### src/rtl/fifo_pkg.sv
// Shared dual-clock FIFO definitions: default address width and Gray/binary
// conversion helpers usable by both the read and write pointer blocks.
package fifo_pkg;

   localparam int N_ADDR = 4;

   // Operands are zero-extended to 32 bits, so any pointer width up to 32 converts correctly.
   function automatic logic [31:0] bin2gray(input logic [31:0] bin);
      return bin ^ (bin >> 1);
   endfunction

   function automatic logic [31:0] gray2bin(input logic [31:0] gray);
      logic [31:0] bin;
      bin[31] = gray[31];
      for (int i = 30; i >= 0; i--) begin
         bin[i] = bin[i+1] ^ gray[i];
      end
      return bin;
   endfunction

endpackage

### src/rtl/gray2bin_n.sv
// Combinational Gray-to-binary converter of width W.
module gray2bin_n
   import fifo_pkg::*;
#(
   parameter int W = N_ADDR + 1
) (
   input  logic [W-1:0] gray,
   output logic [W-1:0] bin
);

   assign bin = W'(gray2bin(32'(gray)));

endmodule

### src/rtl/rptr_empty.sv
// Read-side pointer, empty/almost-empty flags, fill level and sticky underflow
// for the dual-clock FIFO; all state lives in the rclk domain.
module rptr_empty
   import fifo_pkg::*;
#(
   parameter int n        = N_ADDR,
   parameter int AE_LEVEL = 2
) (
   input  logic         rclk,
   input  logic         rrst,
   input  logic         rinc,
   input  logic         rclr_err,
   input  logic [n:0]   rq2_wptr,
   output logic [n-1:0] raddr,
   output logic [n:0]   rptr,
   output logic         rempty,
   output logic         raempty,
   output logic [n:0]   rlevel,
   output logic         runderflow
);

   localparam int             PTR_W    = n + 1;
   localparam logic [PTR_W-1:0] AE_LVL_C = PTR_W'(AE_LEVEL);

   logic [PTR_W-1:0] rbin_r;
   logic [PTR_W-1:0] rbnext_s;
   logic [PTR_W-1:0] rgnext_s;
   logic [PTR_W-1:0] wbin_s;
   logic [PTR_W-1:0] lvl_next_s;
   logic             pop_s;

   gray2bin_n #(.W(PTR_W)) u_wbin (
      .gray (rq2_wptr),
      .bin  (wbin_s)
   );

   // Next-pointer and next-level computation; flags compare against the post-pop pointer.
   always_comb begin
      pop_s      = rinc & ~rempty;
      rbnext_s   = rbin_r + {{n{1'b0}}, pop_s};
      rgnext_s   = PTR_W'(bin2gray(32'(rbnext_s)));
      lvl_next_s = wbin_s - rbnext_s;
   end

   assign raddr = rbin_r[n-1:0];

   // Pointer, flag and level registers; set of underflow takes priority over clear.
   always_ff @(posedge rclk) begin
      if (rrst) begin
         rbin_r     <= {PTR_W{1'b0}};
         rptr       <= {PTR_W{1'b0}};
         rempty     <= 1'b1;
         raempty    <= 1'b1;
         rlevel     <= {PTR_W{1'b0}};
         runderflow <= 1'b0;
      end else begin
         rbin_r  <= rbnext_s;
         rptr    <= rgnext_s;
         rempty  <= (rgnext_s == rq2_wptr);
         raempty <= (lvl_next_s <= AE_LVL_C);
         rlevel  <= lvl_next_s;
         if (rinc && rempty) begin
            runderflow <= 1'b1;
         end else if (rclr_err) begin
            runderflow <= 1'b0;
         end else begin
            runderflow <= runderflow;
         end
      end
   end

endmodule

### config.mk
export PLATFORM = ihp-sg13g2
export DESIGN_NAME = rptr_empty
export DESIGN_NICKNAME = d
export VERILOG_FILES = /design/src/rtl/fifo_pkg.sv /design/src/rtl/gray2bin_n.sv /design/src/rtl/rptr_empty.sv
export SDC_FILE = /design/constraint.sdc
export NUM_CORES = 1
export LEC_CHECK = 0
export ABC_AREA = 1
export ABC_CLOCK_PERIOD_IN_PS = 1500
export BUFFER_PORTS_ARGS = -buffer_cell sg13g2_buf_2
export CORE_MARGIN = 24
export CORE_UTILIZATION = 35
export DETAILED_ROUTE_END_ITERATION = 7
export MAX_ROUTING_LAYER = Metal4
export RECOVER_POWER = 50
export SYNTH_ARGS = -nofsm -noshare
export SYNTH_HDL_FRONTEND = slang
export SYNTH_SLANG_ARGS = --single-unit
### constraint.sdc
create_clock -name rclk -period 1.5 [get_ports rclk]
set_clock_uncertainty 0.1 [all_clocks]
set_input_delay 0 -clock rclk [delete_from_list [all_inputs] [get_ports rclk]]
set_output_delay 0 -clock rclk [all_outputs]
set_load 0.1 [all_outputs]
### ihp-sg13g2_excerpts/config.mk
# Excerpt of ihp-sg13g2/config.mk
# A value set with ?= is a default, which the design's own settings replace.
export DONT_USE_CELLS += \
sg13g2_lgcp_1 \
sg13g2_sighold \
sg13g2_slgcp_1 \
sg13g2_dfrbp_2
export IO_PLACER_V ?= Metal2
export IO_PLACER_H ?= Metal3
export CORE_MARGIN ?= 17.5
export PLACE_DENSITY ?= 0.65
export MIN_ROUTING_LAYER    ?= Metal2
export MAX_ROUTING_LAYER    ?= Metal5
### ihp-sg13g2_excerpts/tech.lef
# Excerpt of ihp-sg13g2/lef/sg13g2_tech.lef
LAYER Metal1
  TYPE ROUTING ;
  DIRECTION HORIZONTAL ;
  PITCH 0.42 ;
  WIDTH 0.16 ;
END Metal1
LAYER Metal2
  TYPE ROUTING ;
  DIRECTION VERTICAL ;
  PITCH 0.48 ;
  WIDTH 0.20 ;
END Metal2
LAYER Metal3
  TYPE ROUTING ;
  DIRECTION HORIZONTAL ;
  PITCH 0.42 ;
  WIDTH 0.20 ;
END Metal3
LAYER Metal4
  TYPE ROUTING ;
  DIRECTION VERTICAL ;
  PITCH 0.48 ;
  WIDTH 0.20 ;
END Metal4
LAYER Metal5
  TYPE ROUTING ;
  DIRECTION HORIZONTAL ;
  PITCH 0.42 ;
  WIDTH 0.20 ;
END Metal5
# Excerpt of ihp-sg13g2/lef/sg13g2_stdcell.lef
SITE CoreSite
  CLASS CORE ;
  SIZE 0.48 BY 3.78 ;
END CoreSite
### ihp-sg13g2_excerpts/setRC.tcl
# Excerpt of ihp-sg13g2/setRC.tcl
# Resistance in kohm and capacitance in pF, per um of wire. Final timing uses extracted values instead.
set_layer_rc -layer Metal2 -resistance 2.53519E-03 -capacitance 1.69121E-04
set_layer_rc -layer Metal3 -resistance 1.54329E-03 -capacitance 1.82832E-04
set_layer_rc -layer Metal4 -resistance 6.31424E-04 -capacitance 1.66454E-04
set_layer_rc -layer Metal5 -resistance 6.84051E-04 -capacitance 8.57431E-05
set_wire_rc -signal -resistance 2.07259E-03 -capacitance 1.73072E-04
set_wire_rc -clock -resistance 2.48603E-03 -capacitance 1.44812E-04
### ihp-sg13g2_excerpts/cells.lib
/* An excerpt, not the whole library; the values are those that the flow read. Cells: for some kinds
   of gate, the type with the most instances after synthesis of run 1. Some cells of the worst setup
   path after synthesis of run 1 are included. Some of that path's arcs have their delay table, in
   full. Further tables are examples, with their first few index points only. Everything else is
   left out. */
/* ihp-sg13g2/lib/sg13g2_stdcell_typ_1p20V_25C.lib */
library (sg13g2_stdcell_typ_1p20V_25C) {
  delay_model : table_lookup;
  capacitive_load_unit (1,pf);
  leakage_power_unit : "1pW";
  time_unit : "1ns";
  voltage_unit : "1V";
  nom_temperature : 25;
  nom_voltage : 1.2;
  operating_conditions (sg13g2_stdcell_typ_1p20V_25C) {
    process : 1;
    temperature : 25;
    voltage : 1.2;
  }
  power_lut_template (POWER_7x7ds1) {
    variable_1 : input_transition_time;
    variable_2 : total_output_net_capacitance;
  }
  lu_table_template (TIMING_DELAY_7x7ds1) {
    variable_1 : input_net_transition;
    variable_2 : total_output_net_capacitance;
  }
  power_lut_template (passive_POWER_7x1ds1) {
    variable_1 : input_transition_time;
  }
  cell (sg13g2_dfrbpq_1) {
    area : 48.9888;
    cell_leakage_power : 510.516;
    pin (Q) {
      direction : "output";
      function : "IQ";
      timing () {
        related_pin : "CLK";
        timing_sense : non_unate;
        timing_type : rising_edge;
        cell_rise (TIMING_DELAY_7x7ds1) {
          index_1 ("0.0186, 0.0966, 0.174, 0.3294, 0.6408, 1.263, 2.5074");
          index_2 ("0.001, 0.0234, 0.039, 0.0648, 0.108, 0.18, 0.3");
          values ( \
            "0.156312, 0.221556, 0.264872, 0.336742, 0.456284, 0.655461, 0.98727", \
            "0.193883, 0.259702, 0.303134, 0.374646, 0.494267, 0.693571, 1.02603", \
            "0.219552, 0.28525, 0.328671, 0.400172, 0.519756, 0.718981, 1.05283", \
            "0.258003, 0.323679, 0.367198, 0.438686, 0.558207, 0.75734, 1.0894", \
            "0.313349, 0.378983, 0.422406, 0.494019, 0.613563, 0.812697, 1.14462", \
            "0.389671, 0.455303, 0.498808, 0.570266, 0.689911, 0.889149, 1.22102", \
            "0.492522, 0.55849, 0.601935, 0.673454, 0.793027, 0.992345, 1.32417" \
          );
        }
      }
    }
    pin (CLK) {
      direction : "input";
      capacitance : 0.00276968;
      rise_capacitance : 0.00296935;
      fall_capacitance : 0.00253673;
      internal_power () {
        rise_power (passive_POWER_7x1ds1) {
          index_1 ("0.0186, 0.0966");
          values ( \
            "0.0110468, 0.0106605" \
          );
        }
      }
    }
    pin (D) {
      direction : "input";
      capacitance : 0.00141962;
      rise_capacitance : 0.00140953;
      fall_capacitance : 0.00142972;
    }
    pin (RESET_B) {
      direction : "input";
      capacitance : 0.00508666;
      rise_capacitance : 0.00509659;
      fall_capacitance : 0.00507838;
    }
    ff (IQ,IQN) {
      clear : "RESET_B'";
      clocked_on : "CLK";
      next_state : "D";
    }
  }
  cell (sg13g2_nand2_2) {
    area : 10.8864;
    cell_leakage_power : 160.595;
    pin (Y) {
      direction : "output";
      function : "!(A*B)";
      timing () {
        related_pin : "A";
        timing_sense : negative_unate;
        timing_type : combinational;
        cell_rise (TIMING_DELAY_7x7ds1) {
          index_1 ("0.0186, 0.0966, 0.174, 0.3294, 0.6408, 1.263, 2.5074");
          index_2 ("0.001, 0.0468, 0.078, 0.1296, 0.216, 0.36, 0.6");
          values ( \
            "0.0204448, 0.0866931, 0.130066, 0.201709, 0.321519, 0.521535, 0.854174", \
            "0.0389719, 0.129352, 0.17423, 0.246253, 0.366263, 0.566894, 0.898911", \
            "0.0479238, 0.162963, 0.213153, 0.287989, 0.408361, 0.608127, 0.94122", \
            "0.0586559, 0.215349, 0.278572, 0.365618, 0.493871, 0.696396, 1.0294", \
            "0.0700427, 0.290943, 0.376267, 0.490198, 0.644725, 0.866484, 1.20814", \
            "0.0791267, 0.387389, 0.510154, 0.665455, 0.870482, 1.14542, 1.53377", \
            "0.0791996, 0.503868, 0.678895, 0.90381, 1.19155, 1.56492, 2.05927" \
          );
        }
      }
    }
    pin (A) {
      direction : "input";
      capacitance : 0.00559162;
      rise_capacitance : 0.00568422;
      fall_capacitance : 0.00549903;
    }
    pin (B) {
      direction : "input";
      capacitance : 0.00571313;
      rise_capacitance : 0.00595231;
      fall_capacitance : 0.00547395;
    }
  }
  cell (sg13g2_xnor2_1) {
    area : 14.5152;
    cell_leakage_power : 194.767;
    pin (Y) {
      direction : "output";
      function : "!(A^B)";
      internal_power () {
        related_pin : "B";
        rise_power (POWER_7x7ds1) {
          index_1 ("0.0186, 0.0966, 0.174");
          index_2 ("0.001, 0.0234");
          values ( \
            "0.00795466, 0.0079216", \
            "0.00761747, 0.00777512", \
            "0.00762305, 0.00778906" \
          );
        }
      }
    }
    pin (A) {
      direction : "input";
      capacitance : 0.00562179;
      rise_capacitance : 0.00565498;
      fall_capacitance : 0.0055886;
    }
    pin (B) {
      direction : "input";
      capacitance : 0.00508831;
      rise_capacitance : 0.00510961;
      fall_capacitance : 0.00506701;
    }
  }
}
---- Word-level counts from Yosys, hierarchy flattened ----
Index checks and enable logic that the tools add are counted.
cells by class
  reduce and logical (&&, ||, !) cells .... 2
  add/subtract/negate cells ............... 2
  mux-type cells .......................... 2
  bitwise operators ....................... 7
  eq/ne operators ......................... 1
  $lt $le $gt $ge ......................... 1
operator list
  operator                                              number
  adder 5 x 1 -> 5 bit                                  1
  equality test 5 bit                                   1
  <= comparator 5 x 2 -> 1 bit (second input constant)  1
  subtractor 5 bit                                      1
  bitwise XOR 5 x 4 -> 5 bit                            1
  bitwise XOR 1 bit                                     4
  two-way mux 1 bit                                     2
  nonzero test 2 bit                                    1
  AND 1 bit                                             1
  logical AND 1 bit                                     1
  NOT 1 bit                                             1
word-level totals
  bits of input ports ..................... 9
  word-level logic and storage cells ...... 21
  output and inout bits ................... 17
  flip-flop bits (word level) ............. 18

---- Logic depth before layout (Yosys ltp) ----
Gate-level depths: netlist of run 1.
  depth in word-level cells ............... 6
  mapped depth ............................ 18
  gate-level depth less buffers ........... 18

---- Modules after synthesis ----
Synthesis of run 1 repeated with hierarchy kept, for this count alone.
second synthesis, totals
  cell total of the unflattened synthesis .. 121
  area total of the unflattened synthesis .. 1,798.1 um^2
by module, submodules not included
  module      sequential area each (um^2)  times used  area each (um^2)  cells an instance
  rptr_empty  832.8                        1           1,605.7           99
  gray2bin_n  0.0                          1           192.3             22

---- Worst setup path before layout of run 1 ----
No wires, ideal clock.
  path type ............................... register -> register
  from .................................... reg rbin_r[0]
  to ...................................... reg raempty
  path buffers ............................ 0
  period minus slack after synthesis ...... 1,791 ps
  data required time ...................... 1,282 ps
  data arrival time ....................... 1,573 ps
  path slack .............................. -291 ps
  library setup time ...................... 118 ps
  stages on the path, launching flop included .. 13
  cell sequence ........................... dfrbpq_1 -> nand3_1 -> xnor2_1 -> xnor2_1 -> nand2_2 -> nand2_2 -> nand2_2 -> nand2_2 -> nand2_2 -> nand2_2 -> nand2_2 -> nor2b_2 -> nor2b_2
between the ends
  longest elaborated chain between the ends .. 3
RTL lines
  what                          line              text
  start: declaration            rptr_empty.sv:25  logic [PTR_W-1:0] rbin_r;
  start signal: assignment      rptr_empty.sv:50  rbin_r <= {PTR_W{1'b0}};
  start signal: assignment      rptr_empty.sv:57  rbin_r <= rbnext_s;
  adder 5 x 1 -> 5 bit          rptr_empty.sv:40  rbnext_s = rbin_r + {{n{1'b0}}, pop_s};
  subtractor 5 bit              rptr_empty.sv:42  lvl_next_s = wbin_s - rbnext_s;
  <= comparator 5 x 2 -> 1 bit  rptr_empty.sv:60  raempty <= (lvl_next_s <= AE_LVL_C);
  end signal: assignment        rptr_empty.sv:60
  end: declaration              rptr_empty.sv:17  output logic raempty,
No other way between the ends.
A chain may end at the register's enable or synchronous reset.

---- Worst setup path in the final report of run 1 ----
  from .................................... reg rempty
  to ...................................... reg raempty
between the ends
  longest elaborated chain between the ends .. 5
RTL lines
  what                          line              text
  start: declaration            rptr_empty.sv:16  output logic rempty,
  start signal: assignment      rptr_empty.sv:59  rempty <= (rgnext_s == rq2_wptr);
  NOT 1 bit                     rptr_empty.sv:39  pop_s = rinc & ~rempty;
  AND 1 bit                     rptr_empty.sv:39
  adder 5 x 1 -> 5 bit          rptr_empty.sv:40
  subtractor 5 bit              rptr_empty.sv:42
  <= comparator 5 x 2 -> 1 bit  rptr_empty.sv:60
No other way between the ends.

---- The excerpt's cells in the synthesized netlist of run 1 ----
cells by type
  library cell      number  area of all instances (um^2)
  dfrbpq_1          17      832.8
  nand2_2           14      152.4
  xnor2_1           13      188.7
  other types (18)  67      558.8
  all cells         111     1,732.8

---- Worst setup path after synthesis of run 1, arc by arc ----
No wires, ideal clock.
start of the path
  path type ............................... register -> register
  launch clock arrival .................... 0.0000 ns
arc by arc
  library cell  timing arc  transitions   input transition (ns)  fanout  output load (pF)  cell delay (ns)
  dfrbpq_1      CLK to Q    rise to rise  0.0000                 3       0.1058            0.4412
  nand3_1       B to Y      rise to fall  0.4335                 3       0.0134            0.2449
  xnor2_1       B to Y      fall to rise  0.1834                 5       0.0225            0.2478
  xnor2_1       A to Y      rise to rise  0.2270                 2       0.0118            0.1819
  nand2_2       B to Y      rise to fall  0.1446                 1       0.0055            0.0778
  nand2_2       A to Y      fall to rise  0.0430                 2       0.0109            0.0422
  nand2_2       A to Y      rise to fall  0.0478                 2       0.0083            0.0530
  nand2_2       A to Y      fall to rise  0.0527                 2       0.0086            0.0413
  nand2_2       A to Y      rise to fall  0.0440                 2       0.0083            0.0518
  nand2_2       A to Y      fall to rise  0.0492                 1       0.0057            0.0355
  nand2_2       A to Y      rise to fall  0.0340                 1       0.0026            0.0356
  nor2b_2       B_N to Y    fall to fall  0.0349                 2       0.0070            0.0855
  nor2b_2       A to Y      fall to rise  0.0290                 1       0.0014            0.0347
at the end point
  data arrival time ....................... 1.5732 ns
  data required time ...................... 1.2823 ns
  path slack .............................. -0.2909 ns

==> results of run 1 <==
what timing repair did:
item                                    4_1_cts  5_1_grt
endpoints found under the setup margin        0        4
setup buffers                                 0        9
gates resized for setup                       0        9
hold buffers                                  3        0
endpoints found under the hold margin         5        0
power breakdown:
part / switching (mW) / internal (mW)
Combinational: 0.196 / 0.0743
Clock: 0.110 / 0.128
Sequential: 0.00517 / 0.653
Total: 0.311 / 0.856
logic make-up after synthesis:
| kind of cell | share of synthesized area |
|---|---|
| AND/OR/NAND/NOR | 0.2848 |
| flip-flops | 0.4806 |
| XOR/XNOR | 0.1340 |
| buffers and inverters | 0.05550 |
| AO/OA/AOI/OAI | 0.04084 |
| other | 0.004188 |
stage by stage:
step	setup WS (ns)	area [um2]	cells	setup TNS [ns]
after CTS	0.01881	2248	167	0
after global placement	0.05396	2110	156	0
after floorplan	-0.08161	1854	127	-0.1367
final	-0.02194	2310	175	-0.02194
after detailed placement	0.03703	2110	156	0
after global routing	-0.1413	2310	175	-0.4168
state kept, by name (all words and copies together), names as in the netlist:
| signal | flops |
|---|---|
| runderflow | 1 |
| rempty | 1 |
| rlevel | 5 |
| rbin_r | 4 |
| raempty | 1 |
| rptr | 5 |
worst max-delay path: stages, from the launching register on:
cell      delay [ns]
dfrbpq_2        0.20
inv_4           0.03
nand3_1         0.15
nor2_2          0.12
inv_1           0.06
nor2_2          0.08
or2_1           0.10
nand2_2         0.06
xnor2_1         0.15
nand3_1         0.16
nand2_2         0.07
a21oi_2         0.05
nor2b_2         0.08
routing by layer:
metal | part of all wire | GRT usage | wire length, um | vias up
Metal4 | 0.0099 | 0 | 31 | 0
Metal3 | 0.40 | 0.05223 | 1266 | 6
Metal2 | 0.59 | 0.08350 | 1831 | 315
Metal1 | - | - | - | 460
Metal5 | 0 | - | 0 | -
cells in the final DEF, fill, tap and decap left out:
| cell type | instances |
|---|---|
| buf_2 | 13 |
| nand2b_1 | 3 |
| xnor2_1 | 13 |
| nor2b_2 | 2 |
| buf_1 | 25 |
| nand2_2 | 17 |
| nor2_2 | 2 |
| inv_4 | 2 |
| buf_4 | 5 |
| a21oi_1 | 3 |
| tiehi | 17 |
| a21o_1 | 2 |
| or2_1 | 1 |
| nor2_1 | 10 |
| nand2_1 | 8 |
| dlygate4sd2_1 | 1 |
| xor2_1 | 3 |
| o21ai_1 | 1 |
| dfrbpq_1 | 14 |
| inv_1 | 14 |
| nor3_2 | 1 |
| nand3_1 | 9 |
| dlygate4sd3_1 | 2 |
| a21oi_2 | 1 |
| dfrbpq_2 | 3 |
| and2_1 | 2 |
| inv_2 | 1 |
cell type report:
type	count	area, um2
flip-flops and latches	17	838.3
tie cells	17	123.4
repair buffers	41	346.6
fillers	280	2194
multi-input cells	78	823.7
clock buffers	5	72.58
clock inverters	3	16.33
inverters	14	88.91
final timing paths:
| check | slack (ns) | to | from | cells after the start |
|---|---|---|---|---|
| max | -0.02 | raempty | rempty | 12 |
| min | 0.01 | rempty | rq2_wptr[3] | 5 |
| max reg2reg | -0.02 | raempty | rempty | 12 |
| min reg2reg | 0.30 | rptr[3] | rptr[4] | 2 |
==> qor.txt, run 1 <==
Finished Core Util: 0.5129
Power, Total: 1.167 mW
Yosys cell types: 21
share of the synthesized area in the top cell type: 0.4806
Mapped Area: 1733 um2
clock-pin slew on the worst setup and hold paths: 0.04 ns
Worst-Margin Slew: 0.4308 ns
TritonCTS clock tree: built
final count of hold timing violations: 0
DRT antenna net count: 0
Clock Latency Late Sink: 0.18 ns
num ports: 26
Min-Delay Path Class: input pin to flip-flop
most area-hungry cell type in the Yosys netlist: dfrbpq_1
routed len/inst: 17.88 um
failing checks: setup timing
share of layout cells above drive strength 1: 0.2686
syn avg cell area: 15.61 um2
RSZ-0062 raised after global routing: yes
leakage: 147.6 nW
Worst Setup End Kind: flip-flop
CP startpoint kind: flip-flop
Syn. warnings: 1
Peak supply drop: 0.003750 V
DRT iter0 DRCs: 35
clk root buf: buf_4
outcome: finished, violations left
Tapcell Cnt: 0
period utilization: 1.015
Routed WL: 3129 um
final setup fails: 1
chip height: 118.4 um
Synth Register Bits: 17
total grt overflow: 0
Core Area: 4503 um2
cells after synthesis: 111
Max H-tree Level: 2
first-pass GRT wire length: 4996 um
IO Port Bufs: 25
count leader, synth: dfrbpq_1
# clock sinks: 17
most frequent cells after synthesis: 17 x dfrbpq_1, 14 x nand2_2, 13 x xnor2_1
Total Routing Usage GR: 0.04589
vias in the first global route: 870
smallest hold slack: 0.01380 ns
worst setup margin: -0.02194 ns
Tmin final: 1.522 ns
Critical Path RT: 1.47 ns
Achievable Freq: 0.6571 GHz
fin nets: 183
DP Wirelength: 2454 um
Critical Path AT: 1.50 ns
drt pass-1 iters: 4
CTS Buf Count: 5
Max FO, Critical Path: 3
initial antenna violation count: 0
die area: 14010 um2
DR vias: 781
top_reg_cell synth: dfrbpq_1
pins over their fanout limit: 0
buffer depth of the longest clock path: 2
PwrDens: 505.2 nW/um2
Core Rows: 17
Antenna Cells: 0
Remaining DRCs: 0
Chip Width: 118.4 um
Slew headroom: 0.8282
# Max-Cap Violations: 0
Initial Util: 0.3848
critical path class: flip-flop to flip-flop
Max Transition Viols Final: 0
via/cell ratio: 4.463
top cells by area, synth: dfrbpq_1 48%, xnor2_1 11%, nand2_2 8.8%
register area share after synthesis: 0.4806
placer congestion estimate: 0.6296
Synth-to-Final Area Change: 33.30%
maximum number of pins on one net before global-route repair: 9
No activity file was read; power rests on OpenSTA's default activity.
==> run 2: changes to the inputs <==
- CORE_AREA: not set -> 24 24 87 90
- CORE_MARGIN: 24 -> not set
- CORE_UTILIZATION: 35 -> not set
- DIE_AREA: not set -> 0 0 111 114
- PLACE_DENSITY: not set -> 0.71
==> run 2 against run 1 <==
Against the previous run:
- the flow now finishes without violations
- first-iteration DRC count increased by 40%
- sequential power about the same
- sequential share of layout area decreased by 0.48 points
- cell count increased by 2.9%
- combinational power about the same
- via count increased by 3.2%
==> qor.txt, run 2 (same netlist as run 1, synthesis figures left out) <==
commonest non-fill, non-tap cell in the layout: buf_1
hold path startpoint: rinc
Core Area: 3803 um2
cells along the critical path: inv_4 -> nand3_1 -> nor2_2 -> xnor2_1 -> xnor2_1 -> xor2_1 -> nand2_1 -> nand2_1 -> a21oi_2 -> nor2b_2
maximum number of pins on one net before global-route repair: 9
DRT iter0 DRCs: 49
total grt overflow: 0
Peak supply drop: 0.002737 V
Worst setup startpoint: rempty
first-pass GRT wire length: 5018 um
Critical Path AT: 1.47 ns
R2R Setup Slk: 0.009 ns
Antenna Cells: 0
DR vias: 806
non-filler cells, final: 180
Synth-to-Final Area Change: 35.08%
Critical Path RT: 1.48 ns
dpl cell area: 2103 um2
Min-Delay Path Class: input pin to flip-flop
final count of hold timing violations: 0
via/cell ratio: 4.478
# Max-Cap Violations: 0
initial antenna violation count: 0
pins over their fanout limit: 0
die area: 12650 um2
Tmin final: 1.491 ns
Initial Util: 0.4556
Metal4 WL: 28 um
Worst path slowest cell: dfrbpq_2
Filler Cell Count: 240
critical path class: flip-flop to flip-flop
Achievable Freq: 0.6706 GHz
R2R cell count: 10
RSZ-0062 raised after global routing: yes
Power, Total: 1.106 mW
Worst-Margin Slew: 0.4280 ns
drt pass-1 iters: 4
leakage: 98.47 nW
Max Transition Viols Final: 0
DP Wirelength: 2475 um
WL Metal2: 1689 um
r2r endpoint: raempty
Chip Width: 111 um
clock-pin slew on the worst setup and hold paths: 0.06 ns
Max FO, Critical Path: 4
Clock Latency Late Sink: 0.19 ns
Total Routing Usage GR: 0.05273
Core Rows: 16
vias in the first global route: 852
Routed WL: 3099 um
most frequent cells in the layout: 28 x buf_1, 17 x nand2_2, 17 x buf_2, 17 x tiehi, 14 x dfrbpq_1
Tapcell Cnt: 0
r2r startpoint: rempty
Highest Signal Layer: Metal4
num ports: 26
# placed instances: 155
period utilization: 0.9942
outcome: complete, no violations
placer congestion estimate: 0.6636
Min-Delay Path Depth: 4
clk root buf: buf_2
delay of the slowest critical-path stage: 0.20 ns
fin nets: 188
final setup fails: 0
IO Port Bufs: 25
share of layout cells above drive strength 1: 0.2556
buffer depth of the longest clock path: 2
CTS Buf Count: 5
Finished Cell Area: 2341 um2
biggest regs: rlevel (5), rptr (5), rbin_r (4)
Worst Setup End Kind: flip-flop
routed len/inst: 17.22 um
# clock sinks: 17
Slew headroom: 0.8293
CP startpoint kind: flip-flop
worst hold path endpoint: rbin_r[0]
Max H-tree Level: 2
DRT antenna net count: 0
Remaining DRCs: 0
Metal3 WL: 1382 um
worst setup margin: 0.008764 ns
Setup WS pre-CTS: 0.01710 ns
PwrDens: 472.3 nW/um2
chip height: 114 um
TritonCTS clock tree: built
[run 2: report_power, final]
part           switching [mW]  total, mW  internal, mW
Combinational           0.195      0.271        0.0767
Sequential            0.00583      0.656         0.650
Clock                   0.106      0.178        0.0722
[run 2: layout make-up]
type | count | area (um2) | area share
tie | 17 | 123.4 | 0.05271
clock inverter | 3 | 16.33 | 0.006977
timing repair buffer | 46 | 410.1 | 0.1752
clock buffer | 5 | 45.36 | 0.01938
sequential | 17 | 838.3 | 0.3581
inverter | 14 | 90.72 | 0.03876
multi-input combinational | 78 | 816.5 | 0.3488
[run 2: what timing repair did]
item / CTS / global route
setup buffers: 0 / 11
setup endpoints to repair: 0 / 4
hold endpoints to repair: 6 / 0
hold buffers: 6 / 0
gates resized for setup: 0 / 6
[run 2: worst max-delay path by stage]
stage / slack, ns / endpoint / depth (start not counted)
5_1_grt: -0.14 / raempty / 10
2_1_floorplan: -0.08 / raempty / 12
4_1_cts: 0.003 / raempty / 10
3_5_place_dp: 0.02 / raempty / 12
3_3_place_gp: 0.05 / raempty / 12
6_report: 0.009 / raempty / 10
[run 2: worst max-delay path, delay by kind of cell, from the launching register on]
kind                      cells  cell delay [ns]
xor gates and xnor gates      3             0.48
AOI/OAI and AO/OA             1             0.06
DFF                           1             0.20
and+or+nand+nor               5             0.52
buffers and inverters         1             0.03
[run 2: metal layers]
metal | up-vias | GRT usage
Metal1 | 471 | -
Metal2 | 329 | 0.09410
Metal3 | 6 | 0.06110
Metal4 | 0 | 0
Metal5 | - | -
[run 2: stage by stage]
step | utilization | setup TNS, ns | hold slack (ns)
floorplan | - | -0.1367 | -0.04728
global placement | 0.5530 | 0 | 0.05948
detailed placement | 0.5530 | 0 | 0.06555
CTS | 0.5949 | 0 | 0.02324
global route | 0.6155 | -0.3901 | 0.02002
finish | 0.6155 | 0 | 0.03499
==> run 3: changes to the inputs <==
- RECOVER_POWER: 50 -> not set
==> run 3 against run 2 <==
Against the previous run:
- design area up 1.0%
- clock-buffer cell count unchanged
- combinational power up 3%
- register-to-register slack about the same
- non-clock buffer count unchanged
- via count unchanged
- largest cell class unchanged
- sequential power about the same
- sequential cell count unchanged
- highest routed layer unchanged
- die area unchanged
- worst setup slack better by 0.0017 ns
- critical endpoint unchanged
- sequential share of layout area down 0.36 points
==> qor.txt, run 3 (same netlist as run 1, synthesis figures left out) <==
# Max-Cap Violations: 0
R2R Setup Slk: 0.01 ns
Routed WL: 3104 um
Worst Setup End Kind: flip-flop
# placed instances: 155
IO Port Bufs: 25
drt pass-1 iters: 4
Core Area: 3803 um2
non-filler cells, final: 180
WP buf/inv: 1
biggest regs: rlevel (5), rptr (5), rbin_r (4)
Setup WS pre-CTS: 0.01710 ns
Min-Delay Path Class: input pin to flip-flop
Clock Latency Late Sink: 0.19 ns
RSZ-0062 raised after global routing: yes
worst setup margin: 0.01043 ns
internal power: 0.8060 mW
Chip Width: 111 um
Clock Power Share: 0.160
vias in the first global route: 852
TritonCTS clock tree: built
Core Rows: 16
final count of hold timing violations: 0
Antenna Cells: 0
Min-Delay Path Depth: 4
CP startpoint kind: flip-flop
Synth-to-Final Area Change: 36.44%
most frequent cells in the layout: 30 x buf_2, 17 x nand2_2, 17 x tiehi
Slew headroom: 0.9124
Worst-Margin Slew: 0.2197 ns
clk root buf: buf_2
Max FO, Critical Path: 4
DR vias: 806
Remaining DRCs: 0
switching share of power: 0.2751
chip height: 114 um
period utilization: 0.9930
maximum number of pins on one net before global-route repair: 9
commonest non-fill, non-tap cell in the layout: buf_2
clock-pin slew on the worst setup and hold paths: 0.06 ns
Worst path top cell family by delay: simple AND/OR/NAND/NOR gates
buffer depth of the longest clock path: 2
DRT antenna net count: 0
path length in cells of the critical path: 13
R2R cell count: 13
dpl cell area: 2103 um2
initial antenna violation count: 0
Achievable Freq: 0.6713 GHz
Max H-tree Level: 2
Peak supply drop: 0.002283 V
# clock sinks: 17
routed len/inst: 17.24 um
Power, Total: 1.112 mW
CTS Buf Count: 5
outcome: complete, no violations
Total Routing Usage GR: 0.05273
Critical Path RT: 1.48 ns
PwrDens: 470.4 nW/um2
cells along the critical path: inv_4 -> nand3_1 -> xnor2_1 -> xnor2_1 -> nand2_2 -> nand2_2 -> nand2_2 -> nand2_2 -> nand2_2 -> nand2_2 -> nand2_2 -> nor2b_2 -> nor2b_2
share of layout cells above drive strength 1: 0.3278
Tmin final: 1.490 ns
die area: 12650 um2
switching pwr: 0.3060 mW
final setup fails: 0
Worst path slowest cell: xnor2_1
placer congestion estimate: 0.6636
leakage: 98.76 nW
Comb pwr share: 0.250
Critical Path AT: 1.47 ns
delay of the slowest critical-path stage: 0.22 ns
critical path class: flip-flop to flip-flop
Finished Cell Area: 2364 um2
first-pass GRT wire length: 5018 um
via/cell ratio: 4.478
pins over their fanout limit: 0
DRT iter0 DRCs: 47
Seq pwr share: 0.591
fin nets: 188
num ports: 26
DP Wirelength: 2475 um
total grt overflow: 0
Tapcell Cnt: 0
Initial Util: 0.4556
crit-path most repeated cell: nand2_2
Max Transition Viols Final: 0
-- run 3: cell count changes in the layout (fill, tap and decap cells not counted) --
cell,before,now
buf_2,17,30
buf_1,28,15
-- run 3: per-stage QoR --
stage          TNS, ns  hold WS [ns]  utilization
2_1_floorplan  -0.1367      -0.04728            -
3_3_place_gp         0       0.05948       0.5530
3_5_place_dp         0       0.06555       0.5530
4_1_cts              0       0.02324       0.5949
5_1_grt        -0.3901       0.02002       0.6217
6_report             0       0.03440       0.6217
-- run 3: final timing paths --
path | startpoint | end
worst min-delay path | rinc | rbin_r[0]
worst max-delay path | rempty | raempty
worst min register to register | runderflow | runderflow
worst max register to register | rempty | raempty
-- run 3: per-layer routing --
metal	GRT usage	wire (um)	vias up
Metal5	-	0	-
Metal1	-	-	471
Metal3	0.06110	1383	6
Metal4	0	28	0
Metal2	0.09410	1692	329
-- run 3: power by group through the flow --
stage | logic, mW | clock network, mW | registers [mW]
final | 0.278 | 0.177 | 0.657
after global routing | 0.300 | 0.215 | 0.657
after CTS | 0.272 | 0.187 | 0.657
after detailed placement | 0.261 | 0 | 0.666
after global placement | 0.259 | 0 | 0.666
after floorplan | 0.0973 | 0 | 0.779
-- run 3: area by class of cell --
cell class | count | area (um2)
clock buffers | 5 | 45.36
clock inverters | 3 | 16.33
fillers | 234 | 1439
inverters | 14 | 90.72
multi-input cells | 78 | 816.5
flip-flops and latches | 17 | 838.3
tie cells | 17 | 123.4
repair buffers | 46 | 433.6
-- run 3: timing repair --
item	CTS	global route
gates resized for setup	0	6
setup endpoints to repair	0	4
endpoints found under the hold margin	6	0
hold buffers	6	0
setup buffers	0	11
-- run 3: tightest hold or removal path: stages --
cell	delay, ns
buf_2	0.06
a21o_1	0.11
nand2_1	0.07
nor2_1	0.05
